## config.mk

```make
export PLATFORM = ihp-sg13g2
export DESIGN_NAME = wb_arbiter
export DESIGN_NICKNAME = d
export VERILOG_FILES = /design/src/rtl/wb_arbiter_pkg.sv /design/src/rtl/wb_fifo.sv /design/src/rtl/wb_arbiter.sv
export SDC_FILE = /design/constraint.sdc
export NUM_CORES = 1
export LEC_CHECK = 0
export ABC_AREA = 1
export BUFFER_PORTS_ARGS = -buffer_cell sg13g2_buf_2
export CAP_MARGIN = 20
export CORE_ASPECT_RATIO = 0.7
export CORE_UTILIZATION = 54
export CTS_CLUSTER_SIZE = 8
export DETAILED_ROUTE_END_ITERATION = 12
export PLACE_DENSITY = 0.81
export SLEW_MARGIN = 20
export SYNTH_ARGS = -nofsm -noshare
export SYNTH_HDL_FRONTEND = slang
export SYNTH_SLANG_ARGS = --single-unit
```

## constraint.sdc

```tcl
create_clock -name clk -period 0.96 [get_ports clk]
set_input_delay 0.192 -clock clk [delete_from_list [all_inputs] [get_ports clk]]
set_output_delay 0.192 -clock clk [all_outputs]
set_load 0.005 [all_outputs]
```

## src/rtl/wb_arbiter_pkg.sv

```systemverilog
// Shared constants for the register-file writeback path (8 x 16-bit register file).
package wb_arbiter_pkg;

    localparam int REG_ADDR_W = 3;
    localparam int REG_DATA_W = 16;
    localparam int NUM_REGS   = 8;
    localparam logic [REG_ADDR_W-1:0] REG_ZERO = 3'd0;

    // One queued writeback is packed as {addr, data}
    localparam int WB_ENTRY_W = REG_ADDR_W + REG_DATA_W;

endpackage

```

## src/rtl/wb_fifo.sv

```systemverilog
// Synchronous FIFO with occupancy count; DEPTH must be a power of two so pointers wrap naturally.
module wb_fifo #(
    parameter  int WIDTH = 19,
    parameter  int DEPTH = 2,
    localparam int CNT_W = $clog2(DEPTH) + 1,
    localparam int PTR_W = $clog2(DEPTH)
) (
    input  logic             clk,
    input  logic             rst_n,
    input  logic             push,
    input  logic [WIDTH-1:0] push_data,
    input  logic             pop,
    output logic [WIDTH-1:0] pop_data,
    output logic [CNT_W-1:0] count
);

    logic [WIDTH-1:0] mem [DEPTH];
    logic [PTR_W-1:0] wr_ptr;
    logic [PTR_W-1:0] rd_ptr;

    // Storage carries no reset; clearing the pointers discards the contents
    always_ff @(posedge clk) begin
        if (push) begin
            mem[wr_ptr] <= push_data;
        end
    end

    always_ff @(posedge clk or negedge rst_n) begin
        if (!rst_n) begin
            wr_ptr <= '0;
            rd_ptr <= '0;
            count  <= '0;
        end else begin
            if (push) begin
                wr_ptr <= wr_ptr + 1'b1;
            end
            if (pop) begin
                rd_ptr <= rd_ptr + 1'b1;
            end
            case ({push, pop})
                2'b10:   count <= count + 1'b1;
                2'b01:   count <= count - 1'b1;
                default: count <= count;
            endcase
        end
    end

    assign pop_data = mem[rd_ptr];

endmodule

```

## src/rtl/wb_arbiter.sv

```systemverilog
// Register-file write port arbiter: load returns always win, ALU results queue in wb_fifo.
// Optional macro WB_ALU_BYPASS_EN lets an ALU result skip the empty FIFO for 1-cycle latency.
module wb_arbiter
    import wb_arbiter_pkg::*;
#(
    parameter  int FIFO_DEPTH = 2,
    parameter  int DATA_W     = REG_DATA_W,
    parameter  int ADDR_W     = REG_ADDR_W,
    localparam int CNT_W      = $clog2(FIFO_DEPTH) + 1
) (
    input  logic                clk,
    input  logic                rst_n,
    input  logic                alu_valid,
    output logic                alu_ready,
    input  logic [ADDR_W-1:0]   alu_rd,
    input  logic [DATA_W-1:0]   alu_data,
    input  logic                ld_issue,
    input  logic [ADDR_W-1:0]   ld_issue_rd,
    input  logic                ld_valid,
    input  logic [ADDR_W-1:0]   ld_rd,
    input  logic [DATA_W-1:0]   ld_data,
    output logic                we,
    output logic [ADDR_W-1:0]   rd_addr,
    output logic [DATA_W-1:0]   rd_data,
    output logic [NUM_REGS-1:0] busy,
    output logic [CNT_W-1:0]    fifo_count
);

    localparam int ENTRY_W = ADDR_W + DATA_W;

    logic [ENTRY_W-1:0]  head;
    logic                fifo_empty;
    logic                alu_acc;
    logic                bypass;
    logic                push;
    logic                pop;
    logic                sel_vld;
    logic [ADDR_W-1:0]   sel_addr;
    logic [DATA_W-1:0]   sel_data;
    logic [NUM_REGS-1:0] busy_nxt;

    // Ready comes from the registered count only, never from the valids
    assign alu_ready = (fifo_count < CNT_W'(FIFO_DEPTH));

    always_comb begin
        fifo_empty = (fifo_count == '0);
        alu_acc    = alu_valid && alu_ready;
        bypass     = 1'b0;
`ifdef WB_ALU_BYPASS_EN
        bypass     = alu_acc && !ld_valid && fifo_empty;
`endif
        push       = alu_acc && !bypass;
        pop        = !ld_valid && !fifo_empty;

        sel_vld  = 1'b1;
        sel_addr = ld_rd;
        sel_data = ld_data;
        if (ld_valid) begin
            sel_vld = 1'b1;
        end else if (!fifo_empty) begin
            {sel_addr, sel_data} = head;
        end else if (bypass) begin
            sel_addr = alu_rd;
            sel_data = alu_data;
        end else begin
            sel_vld = 1'b0;
        end
    end

    // A fresh issue to the same register outranks the returning load's clear
    always_comb begin
        busy_nxt = busy;
        if (ld_valid) begin
            busy_nxt[ld_rd] = 1'b0;
        end
        if (ld_issue && (ld_issue_rd != ADDR_W'(REG_ZERO))) begin
            busy_nxt[ld_issue_rd] = 1'b1;
        end
    end

    wb_fifo #(
        .WIDTH (ENTRY_W),
        .DEPTH (FIFO_DEPTH)
    ) u_fifo (
        .clk       (clk),
        .rst_n     (rst_n),
        .push      (push),
        .push_data ({alu_rd, alu_data}),
        .pop       (pop),
        .pop_data  (head),
        .count     (fifo_count)
    );

    // R0 writes still take the slot but never assert we
    always_ff @(posedge clk or negedge rst_n) begin
        if (!rst_n) begin
            we      <= 1'b0;
            rd_addr <= '0;
            rd_data <= '0;
            busy    <= '0;
        end else begin
            we   <= sel_vld && (sel_addr != ADDR_W'(REG_ZERO));
            busy <= busy_nxt;
            if (sel_vld) begin
                rd_addr <= sel_addr;
                rd_data <= sel_data;
            end
        end
    end

endmodule
```

==> results of run 1 <==
## timing repair
item / in CTS / in global routing
setup buffers: 0 / 1
endpoints found under the setup margin: 9 / 36
hold buffers: 0 / 1
hold endpoints to repair: 0 / 1
resized for setup: 2 / 3
## registers in the layout, summed over array words and instances (netlist names)
signal / flops
u_fifo.wr_ptr: 1
rd_data: 16
rd_addr: 3
busy: 8
u_fifo.mem: 38
u_fifo.count: 2
u_fifo.rd_ptr: 1
we: 1
## power by group
group          switching, mW  internal (mW)  total [mW]
clock                  0.821           1.29        2.11
sequential             0.458           5.66        6.12
combinational           1.36           1.25        2.61
total                   2.64           8.20        10.8
## logic make-up after synthesis
group | count (synthesis) | share of synthesized area, %
other | 1 | 0.1234
buffers and inverters | 54 | 7.958
and+or+nand+nor | 135 | 17.98
xor gates and xnor gates | 4 | 0.9871
AOI/OAI and AO/OA | 92 | 14.65
DFF | 70 | 58.30
## per-layer routing
layer   up-vias  wire length, um  global-route usage [%]
Metal1     1480                -                       -
Metal2     1211             5956                   20.33
Metal3       56             5197                   13.90
Metal4        0              296                 0.09906
Metal5        -                0                       0
## layout make-up
cell class | count | area, um^2 | share of cell area, %
clock buffers | 17 | 391.9 | 5.263
clock inverters | 10 | 54.43 | 0.7310
inverters | 36 | 219.5 | 2.948
multi-input cells | 231 | 1981 | 26.61
flip-flops and latches | 70 | 3433 | 46.10
tie cells | 38 | 275.8 | 3.704
repair buffers | 114 | 1090 | 14.64
## cells in the final DEF (no fill, tap or decap), types with 2 or more instances in the layout
cell,instances
nand2_1,88
nand3_1,16
buf_1,18
dfrbpq_2,2
inv_1,43
a21oi_1,16
buf_8,19
inv_4,2
nand2b_1,14
xnor2_1,4
o21ai_1,68
dfrbpq_1,68
a21o_1,7
nor2_2,2
tiehi,38
buf_2,85
nor2b_1,6
nor2_1,7
buf_4,8
## tightest hold or removal path, stage by stage
cell	delay [ns]
buf_2	0.06
nand2_1	0.04
a22oi_1	0.05
## metrics by stage
stage	worst slack [ns]	area (um^2)	TNS, ns
3_5_place_dp	-0.02060	6965	-0.06500
3_3_place_gp	0.006879	6965	0
5_1_grt	0.01306	7446	0
2_1_floorplan	0.06363	6151	0
6_report	0.09409	7446	0
4_1_cts	0.03729	7415	0
## path summary, 6_finish.rpt
path | cells after the start | end | startpoint | slack (ns)
worst max-delay path | 1 | fifo_count[0] | u_fifo.count[0] | 0.09
worst max register to register | 6 | rd_data[0] | u_fifo.count[1] | 0.10
worst min register to register | 2 | busy[0] | busy[0] | 0.28
worst min-delay path | 3 | u_fifo.count[1] | alu_valid | 0.05
max in group asynchronous | 2 | rd_data[6] | rst_n | 0.55
min in group asynchronous | 1 | busy[5] | rst_n | 0.10
==> results.md, run 1 <==
* Status: finished with violations
* Failing checks: max-fanout violations
* Buf+Inv Stages, Crit Path at 1
* Share of the synthesized area in the top cell type at 58.30%
* Slowest Stage Delay on Critical Path at approximately 0.24 ns
* Layout Utilization at between 70 and 80%
* Pins over their fanout limit at 1
* Crit share post-route at 90.20%
* WHS at 0.04786 ns
* Initial antenna violation count at 0
* First-pass GRT wire length at 18,130 um
* Root buffer cell: buf_4
* Warnings, synthesis at 1
* Initial Utilization at roughly 57%
* Min Tclk post-route at between 0.8 and 0.9 ns
* Post-Syn Area at between 5000 and 6000 um^2
* # placed instances at about 490
* Power Density at around 1500 nW/um^2
* Rel. slew slack at about nine tenths
* Area growth, synth to finish at 26.59%
* Most instantiated cells after synthesis: nand2_1 (88), dfrbpq_1 (70), o21ai_1 (68), inv_1 (33)
* Tot GR Track Use at under 10%
* Die width at 159.7 um
* CTS Buf Count at 17
* Setup crit end kind: output port
* Post-synth cell types at 22
* Worst Setup Start Kind: flip-flop
* Avg Vias per Cell at roughly 5.3
* Vias at about 2,700
* CP max stage cell: dfrbpq_2
* # port buffers at 76
* Clock transition at path regs at about 0.03 ns
* Maximum buffer depth of the clock tree at 2
* WL final at about 11,000 um
* Tapcell Cnt at 0
* Number of max-cap violations at 0
* Number of diodes at 0
* Peak Freq at between 1 and 1.5 GHz
* # IOs at between 70 and 80
* Main synth FF type: dfrbpq_1
* CTS Sinks at 70
* WP data arrival at 0.67 ns
* DRC at 0
* Syn Area/Cell at approximately 17 um^2
* Slew @ Worst Pin at ~0.24 ns
* CP Cell Sequence: buf_2
* Clock Latency Late Sink at around 0.33 ns
* Die area at ~20,000 um^2
* DR iter-0 viols at ~150
* VDD IR-drop max at 0.02227 V
* Grt total ovfl at 0
* RSZ-0062 raised after global routing: no
* Peak fanout along the critical path at 4
* LEAKAGE at 226.9 nW
* Setup violators final at 0
* CTS tree: done
* Routed WL per cell at around 22 um
* Post-route insts no fill at 516
* Die Span Y at roughly 120 um
* Max-slew violations at 0
* Flops & latches, synth at 70
* Fin nets at 554
* Std cell rows at 22
* Antenna Nets Post-Route at 0
* Design Power at approximately 11 mW
* Largest net degree at the start of global routing at 17
* Share of cells above drive strength 1 at 23.45%
* Gate Count Post-Synth at 356
* Sequential area share after synthesis at 58.30%
* Crit path max-delay family: flip-flops
* Drt pass-1 iters at 4
* Req. time, crit path at about 0.77 ns
* WS Path Type: flip-flop to output port
* CTS H-Tree Depth at 4
* Hold Violations, Final at 0
* Hold Crit Class: primary input to flip-flop
* Most frequent cell after synthesis: nand2_1
* Vias in the first global route at between 2,000 and 3,000
* Area contributors post-synth: dfrbpq_1 (58%), nand2_1 (11%), o21ai_1 (10%), inv_1 (3.1%), a21oi_1 (2.5%)
* Clock Skew at between 0.004 and 0.005 ns
* Largest area contributor in the netlist: dfrbpq_1
* HPWL after DPL at about 9000 um
* Fillers at just under 500
* Final Wtd Congestion at roughly 0.53
* Core area at 10,340 um^2
Power figures use the tool's default switching activity.
==> run 2, diff against run 1 <==
- ABC_AREA: 1 -> default
==> run 2 against run 1 <==
The flow still finishes with violations (max-fanout violations). Via count is 16% lower. Critical endpoint is now rd_data[1]. Global-route usage decreased by 0.47 points. Count of clock-buffer cells in the layout unchanged. Sequential share of layout area rose by 0.054 points. Hold slack worse by 0.014 ns. Clock skew decreased by 0.00080 ns.
==> results.md, run 2 <==
* Sequential area share after synthesis at 58.93%
* Placed Area at 6882 um^2
* Clock Latency Late Sink at about 0.32 ns
* Hold buffer count at cts at 0
* Setup WS post-layout at approximately 0.038 ns
* DRC at 0
* DR iter-0 viols at 106
* Share of the synthesized area in the top cell type at between 50% and 60%
* Largest area contributor in the netlist: dfrbpq_1
* Area contributors post-synth: dfrbpq_1 (59%), mux2_1 (15%), o21ai_1 (8.9%), mux2_2 (3.4%), nand2_1 (3.0%)
* Max reg flops at 38
* Hold Violations, Final at 0
* Design Power at about 11 mW
* Wire length on Metal2 at just under 6000 um
* CTS tree: done
* Setup crit end kind: flip-flop
* Power Density at 1533 nW/um^2
* Number of diodes at 0
* # IOs at 77
* Rel. slew slack at between 90 and 100%
* Peak fanout along the critical path at 8
* Clock Skew at roughly 0.0037 ns
* Initial Utilization at about 57%
* RSZ-0062 raised after global routing: yes
* Max-slew violations at 0
* Gate Count Post-Synth at roughly 270
* # port buffers at 76
* Worst Setup Start Kind: flip-flop
* Std cell rows at 22
* CTS Buf Count at 17
* Status: finished with violations
* Vias at 2,310
* Most instantiated cells after synthesis: dfrbpq_1 (70), o21ai_1 (57), mux2_1 (47), nand2_1 (24), nor2_1 (19)
* Die width at about 160 um
* Fin nets at between 400 and 500
* Crit share post-route at 96.04%
* Drt pass-1 iters at 5
* Antenna Nets Post-Route at 0
* Routed wl Metal3 at slightly below 5000 um
* Maximum buffer depth of the clock tree at 2
* Syn Area/Cell at around 21 um^2
* WP data arrival at approximately 1.1 ns
* Slew @ Worst Pin at 0.2123 ns
* Main synth FF type: dfrbpq_1
* DP Worst Slack at -0.002119 ns
* Vias in the first global route at roughly 2,500
* Post-synth cell types at 25
* Die area at just under 20,000 um^2
* Flops & latches, synth at 70
* First-pass GRT wire length at 16,730 um
* Warnings, synthesis at 1
* Hold Crit Class: primary input to flip-flop
* WL final at roughly 11,000 um
* Failing checks: max-fanout violations
* Number of max-cap violations at 0
* Final Wtd Congestion at ~0.5
* WHS at between 0.03 and 0.04 ns
* Most frequent cells in the layout: buf_2 (84), dfrbpq_1 (69), o21ai_1 (57)
* Pins over their fanout limit at 1
* Tot GR Track Use at 7.863%
* Routed WL per cell at between 20 and 25 um
* Post-Syn Area at roughly 5800 um^2
* Largest Register: u_fifo.mem
* Reg2Reg Setup Slack at between 0.03 and 0.04 ns
* Core area at about 10,000 um^2
* Area growth, synth to finish at 27.75%
* Die Span Y at approximately 120 um
* Slowest Stage Delay on Critical Path at between 0.15 and 0.2 ns
* Routed Metal4 length at 112 um
* Min Tclk post-route at about 0.9 ns
* CP max stage cell: dfrbpq_2
* CTS H-Tree Depth at 4
* Setup TNS at 0 ns
* Largest net degree at the start of global routing at 17
* Avg Vias per Cell at 5.298
* Grt total ovfl at 0
* Peak Freq at approximately 1.1 GHz
* Setup violators final at 0
* Tapcell Cnt at 0
* Clock transition at path regs at ~0.030 ns
* Most frequent cell after synthesis: dfrbpq_1
* WS Path Type: flip-flop to flip-flop
* CTS Sinks at 70
* Biggest regs: u_fifo.mem x38, rd_data x16, busy x8
* Initial antenna violation count at 0
* CP Cell Sequence: buf_2, or2_2, buf_8, o21ai_1, o21ai_1
* HPWL after DPL at ~8500 um
* Final instance area at between 7000 and 8000 um^2
* Root buffer cell: buf_4
* Commonest non-fill, non-tap cell in the layout: buf_2
* LEAKAGE at approximately 230 nW
* Most used cell, CP: o21ai_1
* VDD IR-drop max at roughly 0.018 V
* Req. time, crit path at approximately 1.2 ns
* Share of cells above drive strength 1 at roughly 30%
## run 2: cell count changes in the layout (fill, tap and decap cells not counted), sizes merged, moves of 11 or more
| cell | before | now |
|---|---|---|
| nor2 | 9 | 21 |
| nand3 | 16 | 0 |
| inv | 46 | 13 |
| o21ai | 68 | 57 |
| nand2 | 89 | 25 |
| a21oi | 16 | 2 |
| mux2 | 0 | 57 |
## run 2: cell families (layout without fill, tap and decap cells)
family	count (synthesis)	after routing	synth area share, %
flip-flops	70	70	58.93
AND/OR/NAND/NOR	62	62	8.606
other	1	38	0.1247
AO/OA/AOI/OAI	61	61	9.603
multiplexers	57	57	18.09
buffers and inverters	18	146	4.147
XOR/XNOR	2	2	0.4989
## run 2: final timing paths
check,startpoint,to,depth (start not counted)
max in group asynchronous,rst_n,rd_data[1],2
worst min register to register,busy[0],busy[0],1
min in group asynchronous,rst_n,rd_addr[1],1
worst max-delay path,u_fifo.count[1],rd_data[1],5
worst min-delay path,ld_data[15],rd_data[15],3
worst max register to register,u_fifo.count[1],rd_data[1],5
## run 2: cell type report
cell class / count / area [um^2]
Clock buffer: 17 / 391.9
Clock inverter: 10 / 54.43
Fill cell: 460 / 2825
Inverter: 3 / 16.33
Multi-Input combinational cell: 182 / 2141
Sequential cell: 70 / 3431
Tie cell: 38 / 275.8
Timing Repair Buffer: 116 / 1123
## run 2: timing repair
action	4_1_cts	5_1_grt
setup buffers	2	7
pin swaps	1	3
endpoints found under the hold margin	0	0
endpoints found under the setup margin	1	50
resized for setup	0	4
## run 2: worst max-delay path: cells and delay by family (launching register included)
kind / cells / cell delay, ns
flip-flops: 1 / 0.19
buffers and inverters: 2 / 0.21
AND/OR/NAND/NOR: 1 / 0.19
AO/OA/AOI/OAI: 2 / 0.21
## run 2: power by group
part	switching, mW	internal, mW
clock	0.799	1.28
sequential	0.498	5.68
combinational	1.23	1.90
total	2.53	8.87
## run 2: per-stage QoR
step	std cells	util, %
after floorplan	308	-
after global placement	400	67.09
after detailed placement	400	67.09
after CTS	429	71.58
after global routing	436	72.46
final	436	72.46
## run 2: metal layers
layer,share of wire (%),global-route usage (%)
Metal3,45,13.28
Metal2,54,19.01
Metal5,0.56,0
Metal4,1.0,0
==> run 3, diff against run 2 <==
- CORE_UTILIZATION: 54 -> 52
- PLACE_DENSITY: 0.81 -> 0.79
- REMOVE_ABC_BUFFERS: default -> 1
==> run 3 against run 2 <==
The run still ends with max-fanout violations unresolved. Hold slack worse by 0.0078 ns. Core utilization decreased by 4.4 points. Via count up 6.0%. Sequential power about the same. Global-route usage about the same. Critical path type unchanged. Critical endpoint is now rd_data[13]. Largest cell class unchanged. Largest power group unchanged. Highest routed layer is now Metal4.
==> results.md, run 3 (synthesized netlist as in run 2, its figures left out) <==
* Critical path origin: u_fifo.count[1]
* Design Power at ~12 mW
* Drt pass-1 iters at 5
* RSZ-0062 raised after global routing: no
* CTS Sinks at 70
* Min Tclk post-route at between 0.9 and 1 ns
* Comb pwr share at roughly 28%
* WHS Path Cells at 3
* CTS Buf Count at 17
* Vias in the first global route at ~2,600
* Psw at around 2.6 mW
* Share of cells above drive strength 1 at a little under 30%
* Grt total ovfl at 0
* CTS tree: done
* R2R depth at 5
* FF-to-FF End: rd_data[13]
* Die Span Y at 123.5 um
* WHS at between 0.02 and 0.03 ns
* WL final at around 12,000 um
* CP max stage cell: or2_2
* Switching share of power at a little under a quarter
* Req. time, crit path at roughly 1.2 ns
* Hold Crit Class: primary input to flip-flop
* Fin nets at around 470
* Routed WL per cell at 26.57 um
* Status: finished with violations
* # IOs at slightly below 80
* Core area at 10,930 um^2
* WS Path Type: flip-flop to flip-flop
* Hold Violations, Final at 0
* Reg2reg start: u_fifo.count[1]
* Most used cell, CP: o21ai_1
* Tot GR Track Use at 7.826%
* Failing checks: max-fanout violations
* Number of diodes at 0
* Avg Vias per Cell at 5.617
* DR iter-0 viols at 120
* Fillers at 522
* Maximum buffer depth of the clock tree at 2
* DRC at 0
* Commonest non-fill, non-tap cell in the layout: buf_2
* Root buffer cell: buf_4
* Tapcell Cnt at 0
* Largest Register: u_fifo.mem
* # port buffers at between 70 and 80
* Reg2Reg Setup Slack at roughly 0.048 ns
* Int Power at about 9 mW
* Flop pwr share at 53.8%
* Final Wtd Congestion at approximately 0.49
* Setup crit end kind: flip-flop
* VDD IR-drop max at between 0.01 and 0.015 V
* Slew @ Worst Pin at about 0.22 ns
* Hold Crit Start: ld_data[4]
* Clock Latency Late Sink at about 0.33 ns
* Peak Freq at between 1 and 1.5 GHz
* Setup violators final at 0
* Number of max-cap violations at 0
* WP data arrival at about 1.1 ns
* Biggest regs: u_fifo.mem x38, rd_data x16, busy x8
* Layout Utilization at between 60% and 70%
* Area growth, synth to finish at 27.97%
* Crit path max-delay family: simple AND/OR/NAND/NOR gates
* Initial Utilization at around 53%
* Initial antenna violation count at 0
* Largest net degree at the start of global routing at 17
* Crit share post-route at ~95%
* Die width at between 150 and 200 um
* Std cell rows at 23
* Most frequent cells in the layout: buf_2 (82), dfrbpq_1 (67), o21ai_1 (57)
* CP Cell Sequence: buf_1, or2_2, buf_8, o21ai_1, o21ai_1
* Placed Area at a little under 7000 um^2
* Post-route insts no fill at 436
* Peak fanout along the critical path at 8
* First-pass GRT wire length at between 15,000 and 20,000 um
* Max reg flops at 38
* CTS H-Tree Depth at 4
* Pins over their fanout limit at 1
* LEAKAGE at 271.6 nW
* Clock share of power at a little under a fifth
* Final instance area at 7446 um^2
* Hold buffer count at cts at 0
* Buf+Inv Stages, Crit Path at 2
* HPWL after DPL at ~9000 um
* Worst hold endpoint: rd_data[4]
* Die area at 19,940 um^2
* Clock transition at path regs at ~0.030 ns
* # placed instances at 398
* Power Density at 1545 nW/um^2
* Worst Setup Start Kind: flip-flop
* Vias at 2,449
* Max-slew violations at 0
* Antenna Nets Post-Route at 0
* Rel. slew slack at 91.15%
* Clock Skew at a little over 0.004 ns
* Slowest Stage Delay on Critical Path at ~0.21 ns
run 3: cell types whose count changed in the layout (fill, tap and decap cells not counted):
cell | before | now
buf_1 | 23 | 22
buf_2 | 84 | 82
buf_4 | 3 | 7
buf_8 | 23 | 22
dfrbpq_1 | 69 | 67
dfrbpq_2 | 1 | 3
run 3: layout make-up:
cell class,instances,area [um^2],share of cell area [%]
multi-input combinational,182,2141,28.75
inverter,3,16.33,0.2193
clock buffer,17,391.9,5.263
timing repair buffer,116,1132,15.20
clock inverter,10,54.43,0.7310
sequential,70,3435,46.13
tie,38,275.8,3.704
run 3: worst max path at each step:
stage               cells past startpoint                end  slack, ns
floorplan                               3  u_fifo.mem[0][10]      -0.13
global placement                        5   u_fifo.mem[1][5]       0.04
detailed placement                      5        rd_data[14]      -0.02
CTS                                     4  u_fifo.mem[0][10]       0.02
global route                            5        rd_data[13]      0.006
finish                                  5        rd_data[13]       0.05
run 3: what timing repair did:
action | CTS | global route
cloned | 0 | 0
gates resized for setup | 2 | 8
hold endpoints to repair | 0 | 0
setup buffers | 0 | 11
pin swaps | 0 | 4
endpoints found under the setup margin | 7 | 49
run 3: power by group through the flow:
stage	combinational [mW]	sequential [mW]	clock (mW)
floorplan	1.79	6.13	0
global placement	2.88	6.16	0
detailed placement	2.98	6.20	0
CTS	3.01	6.18	2.13
global route	3.49	6.29	2.26
finish	3.22	6.19	2.10
run 3: through the flow:
stage               setup WS [ns]   TNS, ns
global route             0.006028         0
detailed placement       -0.02127  -0.07331
floorplan                 -0.1304    -2.249
finish                    0.04785         0
global placement          0.04076         0
CTS                       0.01891         0
run 3: layer usage:
metal / vias up / global-route usage (%) / routed length (um) / part of all wire (%)
Metal5: - / 0 / 0 / 0
Metal4: 0 / 0 / 152 / 1.3
Metal3: 36 / 14.15 / 5565 / 48
Metal2: 1133 / 17.46 / 5868 / 51
Metal1: 1280 / - / - / -
run 3: worst min-delay path, delay by kind of cell:
family | cells | cell delay (ns)
buf+inv | 1 | 0.06
compound gates | 1 | 0.04
simple gates | 1 | 0.04
